`config.mk`:
```
export PLATFORM = ihp-sg13g2
export DESIGN_NAME = spi_reg_ctrl
export DESIGN_NICKNAME = d
export VERILOG_FILES = /design/src/rtl/spi_reg_pkg.sv /design/src/rtl/spi_reg_ctrl_sync_edge.sv /design/src/rtl/spi_reg_ctrl.sv
export SDC_FILE = /design/constraint.sdc
export NUM_CORES = 1
export LEC_CHECK = 0
export BUFFER_PORTS_ARGS = -buffer_cell sg13g2_buf_4
export CAP_MARGIN = 10
export CORE_AREA = 18 18 111 160
export DETAILED_ROUTE_END_ITERATION = 7
export DIE_AREA = 0 0 129 178
export PLACE_DENSITY = 0.66
export REMOVE_ABC_BUFFERS = 1
export SLEW_MARGIN = 30
export SYNTH_ARGS = -nofsm -noshare
export SYNTH_HDL_FRONTEND = slang
export SYNTH_SLANG_ARGS = --single-unit
```
`constraint.sdc`:
```
create_clock -name clk -period 1.95 [get_ports clk]
set_input_delay 0.195 -clock clk [delete_from_list [all_inputs] [get_ports clk]]
set_output_delay 0.195 -clock clk [all_outputs]
set_load 0.005 [all_outputs]
```
`src/rtl/spi_reg_pkg.sv`:
```
// ---------------------------------------------------------------------------
// spi_reg_pkg
// Shared constants and types for the SPI register controller:
//   - register address map of the PWM configuration registers
//   - frame length and bit-counter overflow marker
//   - controller FSM state type
// ---------------------------------------------------------------------------
package spi_reg_pkg;

   localparam int ADDR_EN_OUT_LO = 0;
   localparam int ADDR_EN_OUT_HI = 1;
   localparam int ADDR_EN_PWM_LO = 2;
   localparam int ADDR_EN_PWM_HI = 3;
   localparam int ADDR_DUTY      = 4;

   localparam int FRAME_BITS = 16;

   // Bit counter parks here once a frame runs past FRAME_BITS, so any
   // over-long frame stays distinguishable from a correct one.
   localparam logic [4:0] CNT_OVF = 5'd17;

   typedef enum logic [1:0] {
      ST_IDLE   = 2'd0,
      ST_SHIFT  = 2'd1,
      ST_COMMIT = 2'd2
   } state_t;

endpackage

```
`src/rtl/spi_reg_ctrl_sync_edge.sv`:
```
// ---------------------------------------------------------------------------
// sync_edge
// Brings one asynchronous pad input into the clk domain through SYNC_STAGES
// metastability flops, then one history flop for edge detection.
// Ports:
//   clk, rst_n : system clock, asynchronous active-low reset
//   din        : asynchronous input
//   level      : synchronized level (last synchronizer flop)
//   rise, fall : single-cycle edge pulses from the last two flops
// RST_VAL sets the idle level all flops take in reset.
// ---------------------------------------------------------------------------
module sync_edge #(
   parameter int   SYNC_STAGES = 2,
   parameter logic RST_VAL     = 1'b0
) (
   input  logic clk,
   input  logic rst_n,
   input  logic din,
   output logic level,
   output logic rise,
   output logic fall
);

   logic [SYNC_STAGES-1:0] chain;
   logic                   hist;

   always_ff @(posedge clk or negedge rst_n) begin
      if (!rst_n) begin
         chain <= {SYNC_STAGES{RST_VAL}};
         hist  <= RST_VAL;
      end else begin
         // Shift form keeps this legal for SYNC_STAGES == 1 as well.
         chain <= (chain << 1) | SYNC_STAGES'(din);
         hist  <= chain[SYNC_STAGES-1];
      end
   end

   assign level = chain[SYNC_STAGES-1];
   assign rise  = level & ~hist;
   assign fall  = ~level & hist;

endmodule

```
`src/rtl/spi_reg_ctrl.sv`:
```
// ---------------------------------------------------------------------------
// spi_reg_ctrl
// SPI mode-0 write-only slave that loads the PWM peripheral's configuration
// registers. Frames are 16 bits MSB first: {rw, addr[6:0], data[7:0]}.
// Ports:
//   clk, rst_n        : system clock, asynchronous active-low reset
//   sclk, ncs, copi   : asynchronous SPI pad inputs
//   en_reg_out_7_0    : register 0x00
//   en_reg_out_15_8   : register 0x01
//   en_reg_pwm_7_0    : register 0x02
//   en_reg_pwm_15_8   : register 0x03
//   pwm_duty_cycle    : register 0x04
//   wr_pulse          : one-cycle pulse when a register write commits
//   frame_err         : one-cycle pulse when a frame ends with != 16 bits
// ---------------------------------------------------------------------------
module spi_reg_ctrl
   import spi_reg_pkg::*;
#(
   parameter int NUM_REGS    = 5,
   parameter int SYNC_STAGES = 2
) (
   input  logic       clk,
   input  logic       rst_n,
   input  logic       sclk,
   input  logic       ncs,
   input  logic       copi,
   output logic [7:0] en_reg_out_7_0,
   output logic [7:0] en_reg_out_15_8,
   output logic [7:0] en_reg_pwm_7_0,
   output logic [7:0] en_reg_pwm_15_8,
   output logic [7:0] pwm_duty_cycle,
   output logic       wr_pulse,
   output logic       frame_err
);

   localparam logic [6:0] NUM_REGS_A = 7'(NUM_REGS);

   logic sclk_level, sclk_rise, sclk_fall;
   logic ncs_level, ncs_rise, ncs_fall;
   logic copi_level, copi_rise, copi_fall;

   sync_edge #(.SYNC_STAGES(SYNC_STAGES), .RST_VAL(1'b0)) u_sync_sclk (
      .clk(clk), .rst_n(rst_n), .din(sclk),
      .level(sclk_level), .rise(sclk_rise), .fall(sclk_fall)
   );

   // ncs idles high, so its chain resets high; a pin held low across reset
   // release therefore shows up as a frame start.
   sync_edge #(.SYNC_STAGES(SYNC_STAGES), .RST_VAL(1'b1)) u_sync_ncs (
      .clk(clk), .rst_n(rst_n), .din(ncs),
      .level(ncs_level), .rise(ncs_rise), .fall(ncs_fall)
   );

   sync_edge #(.SYNC_STAGES(SYNC_STAGES), .RST_VAL(1'b0)) u_sync_copi (
      .clk(clk), .rst_n(rst_n), .din(copi),
      .level(copi_level), .rise(copi_rise), .fall(copi_fall)
   );

   // Only level/edge subsets of each synchronizer are consumed.
   logic unused_sync;
   assign unused_sync = &{1'b0, sclk_level, sclk_fall, ncs_level,
                          copi_rise, copi_fall};

   state_t      state;
   logic [15:0] shreg;
   logic [4:0]  cnt;
   logic [7:0]  regs [NUM_REGS];

   logic       frame_ok;
   logic       is_write;
   logic [6:0] addr;
   logic [7:0] data;

   assign frame_ok = (cnt == 5'(FRAME_BITS));
   assign is_write = shreg[15];
   assign addr     = shreg[14:8];
   assign data     = shreg[7:0];

   always_ff @(posedge clk or negedge rst_n) begin
      if (!rst_n) begin
         state     <= ST_IDLE;
         shreg     <= '0;
         cnt       <= '0;
         wr_pulse  <= 1'b0;
         frame_err <= 1'b0;
         for (int i = 0; i < NUM_REGS; i++) regs[i] <= '0;
      end else begin
         wr_pulse  <= 1'b0;
         frame_err <= 1'b0;
         case (state)
            ST_IDLE: begin
               if (ncs_fall) begin
                  shreg <= '0;
                  cnt   <= '0;
                  state <= ST_SHIFT;
               end
            end
            ST_SHIFT: begin
               // Frame end takes priority: an sclk rise seen in the same
               // cycle as the ncs rise is not part of the frame.
               if (ncs_rise) begin
                  state <= ST_COMMIT;
               end else if (sclk_rise) begin
                  shreg <= {shreg[14:0], copi_level};
                  if (cnt != CNT_OVF) cnt <= cnt + 5'd1;
               end
            end
            ST_COMMIT: begin
               state <= ST_IDLE;
               if (!frame_ok) begin
                  frame_err <= 1'b1;
               end else if (is_write && (addr < NUM_REGS_A)) begin
                  wr_pulse <= 1'b1;
                  for (int i = 0; i < NUM_REGS; i++) begin
                     if (addr == 7'(i)) regs[i] <= data;
                  end
               end
            end
            default: state <= ST_IDLE;
         endcase
      end
   end

   assign en_reg_out_7_0  = regs[ADDR_EN_OUT_LO];
   assign en_reg_out_15_8 = regs[ADDR_EN_OUT_HI];
   assign en_reg_pwm_7_0  = regs[ADDR_EN_PWM_LO];
   assign en_reg_pwm_15_8 = regs[ADDR_EN_PWM_HI];
   assign pwm_duty_cycle  = regs[ADDR_DUTY];

endmodule
```
==> results of run 1 <==
timing repair:
item | in CTS | in global routing
hold buffers | 2 | 0
setup endpoints to repair | 0 | 0
endpoints found under the hold margin | 2 | 0
registers in the layout, summed over array words and instances (netlist names):
signal             cells
en_reg_pwm_7_0         8
state                  2
u_sync_ncs.hist        1
wr_pulse               1
en_reg_pwm_15_8        8
pwm_duty_cycle         8
shreg                 16
u_sync_sclk.chain      2
u_sync_sclk.hist       1
u_sync_ncs.chain       2
en_reg_out_15_8        8
cnt                    5
en_reg_out_7_0         8
u_sync_copi.chain      2
frame_err              1
stage by stage:
step	total power [µW]	setup WS, ns	instances	hold WS [ns]	utilization, %
5_1_grt	4230	0.475	315	0.00443	55.2
3_5_place_dp	2380	0.596	289	0.186	48.8
3_3_place_gp	2380	0.627	289	0.185	48.8
6_report	4100	0.604	315	0.0270	55.2
2_1_floorplan	2300	0.612	219	0.184	-
4_1_cts	4130	0.581	315	0.0152	55.2
logic make-up (layout without fill, tap and decap cells):
logic type	Yosys count	in the layout	synth area share, %
AND/OR/NAND/NOR	69	69	12.2
buffers and inverters	17	103	3.88
AO/OA/AOI/OAI	12	12	2.18
multiplexers	58	58	18.6
flip-flops	73	73	63.2
power by group through the flow:
stage               clock network (µW)  registers [µW]  logic, µW
finish                            1730            2150        214
global route                      1830            2160        238
CTS                               1760            2150        216
detailed placement                   0            2170        213
global placement                     0            2170        211
floorplan                            0            2160        136
layout by cell type, fill, tap and decap left out, drive strengths merged:
cell	Yosys	layout
dlygate4sd3	0	2
or2	3	3
nand4	6	6
and2	19	19
nor2b	3	3
nand3	3	3
a21oi	3	3
inv	7	14
nand3b	2	2
nor2	10	10
or3	2	2
a221oi	1	1
nand2	4	4
dfrbpq	73	73
and3	1	1
o21ai	5	5
nor3	4	4
buf	10	87
a21o	2	2
nor4	5	5
nand2b	7	7
a22oi	1	1
mux2	58	58
layout make-up:
type	instances	area, µm²
Inverter	7	38.1
Fill cell	684	5810
Multi-Input combinational cell	139	1870
Clock buffer	17	749
Sequential cell	73	3580
Clock inverter	7	38.1
Timing Repair Buffer	72	878
how the worst max path moves through the flow:
stage | startpoint | end | slack (ns) | depth (start not counted)
after CTS | state[0] | en_reg_pwm_7_0[0] | 0.58 | 6
after floorplan | state[0] | cnt[0] | 0.61 | 4
final | state[0] | en_reg_pwm_7_0[0] | 0.60 | 6
after global routing | state[0] | en_reg_pwm_7_0[3] | 0.47 | 6
after detailed placement | state[0] | en_reg_pwm_7_0[1] | 0.60 | 6
after global placement | state[0] | en_reg_pwm_7_0[0] | 0.63 | 6
layer usage:
metal / vias to the layer above / GRT usage (%) / wire, µm
Metal3: 34 / 8.44 / 3580
Metal1: 1031 / - / -
Metal4: 0 / 0.0404 / 145
Metal2: 841 / 16.5 / 5500
Metal5: - / 0 / 0
worst max-delay path, stage by stage, from the launching register on:
cell      delay, ns
dfrbpq_1       0.17
buf_1          0.13
nand2b_1       0.18
nor4_2         0.18
nand4_1        0.14
buf_1          0.25
mux2_1         0.19
==> impl_results.md, run 1 <==
- Status: finished, violations left
- Failing checks: max-fanout violations
- Startpoint Class: flop
- FF-to-FF setup slack: slightly above 0.6 ns
- Ratio of final minimum period to clock period: 69.0%
- # rows: 37
- CP Capture Type: flop
- Initial Util: between 40% and 50%
- Routed len/inst: just under 30 µm
- CTS max path bufs: 2
- Worst VDD drop: approximately 4500 µV
- Tap Cells: 0
- Ranking of synthesized cells by area: dfrbpq_1, mux2_1, and2_1, buf_4, nor2_1
- Setup violators final: 0
- Clock power frac: between 40 and 50%
- First-pass GRT wire length: 14700 µm
- Antenna-violating nets left: 0
- Worst Hold Path EP: u_sync_ncs.chain[0]
- Slew HR: between 80% and 90%
- Max Clock Freq: ~740 MHz
- Global route overflow: 0
- HP Start: ncs
- MaxCap Viol Count: 0
- Tmin final: 1.35 ns
- Total track usage: between 6 and 7%
- Syn. warnings: 1
- Sequential area share after synthesis: a little over three fifths
- Max-fanout violation count: 1
- Design Area, Final: 0.00715 mm²
- FF+latch count, synth: between 70 and 80
- CTS tree: done
- CORE AREA: roughly 0.013 mm²
- DRC errors left: 0
- Ports: 47
- Cell Area, Placed: 0.00633 mm²
- # Post-CTS Setup Buffers: 0
- Number of global-route vias before repair: about 2.1k
- Via density: a little over 6
- Post-cts gate resize count: 0
- DR iter-0 viols: 79
- Setup TNS: 0 ns
- Top FF cell, synth: dfrbpq_1
- Comb power frac: 5.2%
- Initial antenna violation count: 0
- Avg Cell Area, Syn: ~25 µm²
- CTS buffer count: 17
- Most frequent cell after synthesis: dfrbpq_1
- Root Driver: buf_8
- Unrepaired setup endpoints after global routing: false
- CP Max Fanout: 8
- LEAKAGE: around 0.42 µW
- Synthesized area: 0.00566 mm²
- Reg-to-Reg End: en_reg_pwm_7_0[0]
- Largest net degree at the start of global routing: 17
- Hold Path Depth: 2
- Dominant cell type by area after synthesis: dfrbpq_1
- Top cells by count, synth: dfrbpq_1, mux2_1, and2_1
- Area growth syn-to-layout: 26.2%
- Net Sw Frac: between 10% and 20%
- GPL Wtd Cong: roughly 0.47
- Wire length after detailed routing: roughly 9200 µm
- Worst r2r src: state[0]
- Worst hold path class: in -> reg
- Worst Path Arrival: ~1.5 ns
- Share of cells above drive strength 1: 23.2%
- WP data required: 2.12 ns
- Nets@finish: about 320
- Mapped Cells: about 230
- P_int: 3440 µW
- Flop pwr share: between 50% and 60%
- Die area: approximately 0.023 mm²
- Switching power of the nets: 661 µW
- R2R cell count: 6
- Cell Pwr Density: ~570 mW/mm²
- Count of cell types in the netlist: 32
- Final HPWL DP: a little under 7000 µm
- Final max-slew violation count: 0
- Port bufs: between 40 and 50
- Die extent in x: 129 µm
- Clock transition at path regs: 0.03 ns
- Vias: roughly 1.9k
- Htree depth: 4
- First-pass detailed-route iteration total: 4
- Clock Sinks: 73
- Clock latency on the worst-skew pair: ~0.29 ns
- Endpoints failing hold: 0
- Die Ht: between 150 and 200 µm
- Max Clock Skew: 0.00360 ns
- Setup CP Type: reg -> reg
- Diodes inserted: 0
- Top-area cell type share of the netlist area: about 63%
- Slew @ Worst Pin: 0.301 ns
Note: power is estimated with default switching activity, not from simulation.
==> run 2, diff against run 1 <==
==> constraint.sdc (replaced) <==
create_clock -name clk -period 1.34 [get_ports clk]
set_input_delay 0.134 -clock clk [delete_from_list [all_inputs] [get_ports clk]]
set_output_delay 0.134 -clock clk [all_outputs]
set_load 0.005 [all_outputs]
==> impl_results.md, run 2 (same netlist as run 1, synthesis figures left out) <==
- Status: finished, violations left
- Failing checks: max-fanout violations
- Max Clock Freq: 823 MHz
- CP Capture Type: flop
- Worst hold path class: in -> async
- Initial antenna violation count: 0
- Die area: about 0.023 mm²
- Port bufs: between 40 and 50
- Die extent in x: 129 µm
- LEAKAGE: about 0.42 µW
- FF-to-FF setup slack: between 0.1 and 0.15 ns
- Routed len/inst: 28.0 µm
- Root Driver: buf_8
- Post-cts gate resize count: 0
- Top sig layer: Metal4
- Worst VDD drop: around 4700 µV
- Unrepaired setup endpoints after global routing: false
- Global route overflow: 0
- MaxCap Viol Count: 0
- Clock latency on the worst-skew pair: ~0.29 ns
- Design Area, Final: slightly above 0.007 mm²
- Clock Sinks: 73
- DR WL Metal3: around 3700 µm
- R2R cell count: 5
- Hold buffer count at cts: 3
- # rows: 37
- First-pass detailed-route iteration total: 4
- Cell Pwr Density: roughly 820 mW/mm²
- DR WL Metal4: between 70 and 80 µm
- Nets@finish: roughly 320
- DR iter-0 viols: 106
- # Post-CTS Setup Buffers: 0
- Diodes inserted: 0
- Endpoints failing hold: 0
- Ratio of final minimum period to clock period: 90.7%
- Cell Area, Placed: 0.00641 mm²
- Final max-slew violation count: 0
- CORE AREA: approximately 0.013 mm²
- Area of the multi-input gates: ~0.0019 mm²
- Reg-to-Reg End: en_reg_pwm_7_0[0]
- Number of global-route vias before repair: slightly above 2k
- Ports: 47
- Final instance count without filler cells: 322
- Worst r2r src: cnt[3]
- Max reg flops: 16
- CTS tree: done
- Tap Cells: 0
- Setup TNS: 0 ns
- Max-fanout violation count: 1
- Initial Util: a little over two fifths
- Cell total after placement: approximately 300
- Wire length after detailed routing: roughly 9000 µm
- WP data required: 1.51 ns
- Metal2 wire length: around 5300 µm
- Fill cells: approximately 640
- Final HPWL DP: about 7000 µm
- Total track usage: 5.96%
- Setup violators final: 0
- Max Clock Skew: between 0.005 and 0.006 ns
- CP Max Fanout: 7
- CTS max path bufs: 2
- Clock transition at path regs: around 0.03 ns
- Share of cells above drive strength 1: 24.2%
- Largest net degree at the start of global routing: 17
- Htree depth: 4
- DRC errors left: 0
- Slew @ Worst Pin: around 0.23 ns
- Startpoint Class: flop
- First-pass GRT wire length: around 14000 µm
- Top reg by flops: shreg
- Slew HR: around nine tenths
- Most common cell after layout, fill and taps aside: dfrbpq_1
- Area growth syn-to-layout: 28.0%
- GPL Wtd Cong: 0.478
- Commonest cells after routing, fill and taps aside: dfrbpq_1, mux2_1, buf_4
- Vias: roughly 1.9k
- Register area: ~0.0036 mm²
- Via density: ~5.9
- Setup CP Type: reg -> reg
- CTS buffer count: 17
- Worst Path Arrival: 1.39 ns
- Antenna-violating nets left: 0
- Tmin final: between 1 and 1.5 ns
- Die Ht: between 150 and 200 µm
-- run 2: changes by cell type in the layout (fill, tap and decap cells not counted) --
cell	previous run	this run
buf_2	2	4
buf_8	1	3
buf_1	22	23
buf_4	46	47
dlygate4sd3_1	2	3
-- run 2: worst max-delay path, stage by stage, from the launching register on --
cell	delay, ns
dfrbpq_1	0.21
nand2b_2	0.17
nor4_2	0.17
nand4_1	0.19
buf_1	0.19
mux2_1	0.17
-- run 2: power by group --
group / switching (µW) / internal [µW] / total [µW]
Clock: 712 / 1800 / 2510
Sequential: 59.3 / 3060 / 3120
Combinational: 177 / 161 / 338
-- run 2: final cells by class --
type	instances	share of cell area, %
Timing Repair Buffer	79	13.5
Clock buffer	17	10.3
Clock inverter	7	0.526
Inverter	7	0.526
Sequential cell	73	49.3
Multi-Input combinational cell	139	25.8
-- run 2: through the flow --
step	util (%)	hold slack (ns)	power (µW)	worst slack, ns
after floorplan	-	0.166	3350	0.00186
after global placement	49.5	0.185	3480	0.159
after detailed placement	49.5	0.184	3480	0.127
after CTS	56.0	0.0482	6010	0.110
after global routing	56.0	0.0496	6150	0.0161
final	56.0	0.0639	5970	0.125
-- run 2: worst max-delay path by stage --
stage	startpoint	slack, ns	to	depth (start not counted)
2_1_floorplan	state[0]	0.002	cnt[0]	4
3_3_place_gp	cnt[3]	0.16	en_reg_pwm_15_8[2]	5
3_5_place_dp	cnt[3]	0.13	en_reg_pwm_7_0[0]	5
4_1_cts	cnt[3]	0.11	en_reg_pwm_7_0[0]	5
5_1_grt	cnt[3]	0.02	en_reg_pwm_15_8[5]	5
6_report	cnt[3]	0.12	en_reg_pwm_7_0[0]	5
-- run 2: routing by layer --
layer / vias up / global-route usage (%)
Metal3: 14 / 8.71
Metal1: 1046 / -
Metal2: 838 / 15.4
Metal4: 0 / 0.424
Metal5: - / 0
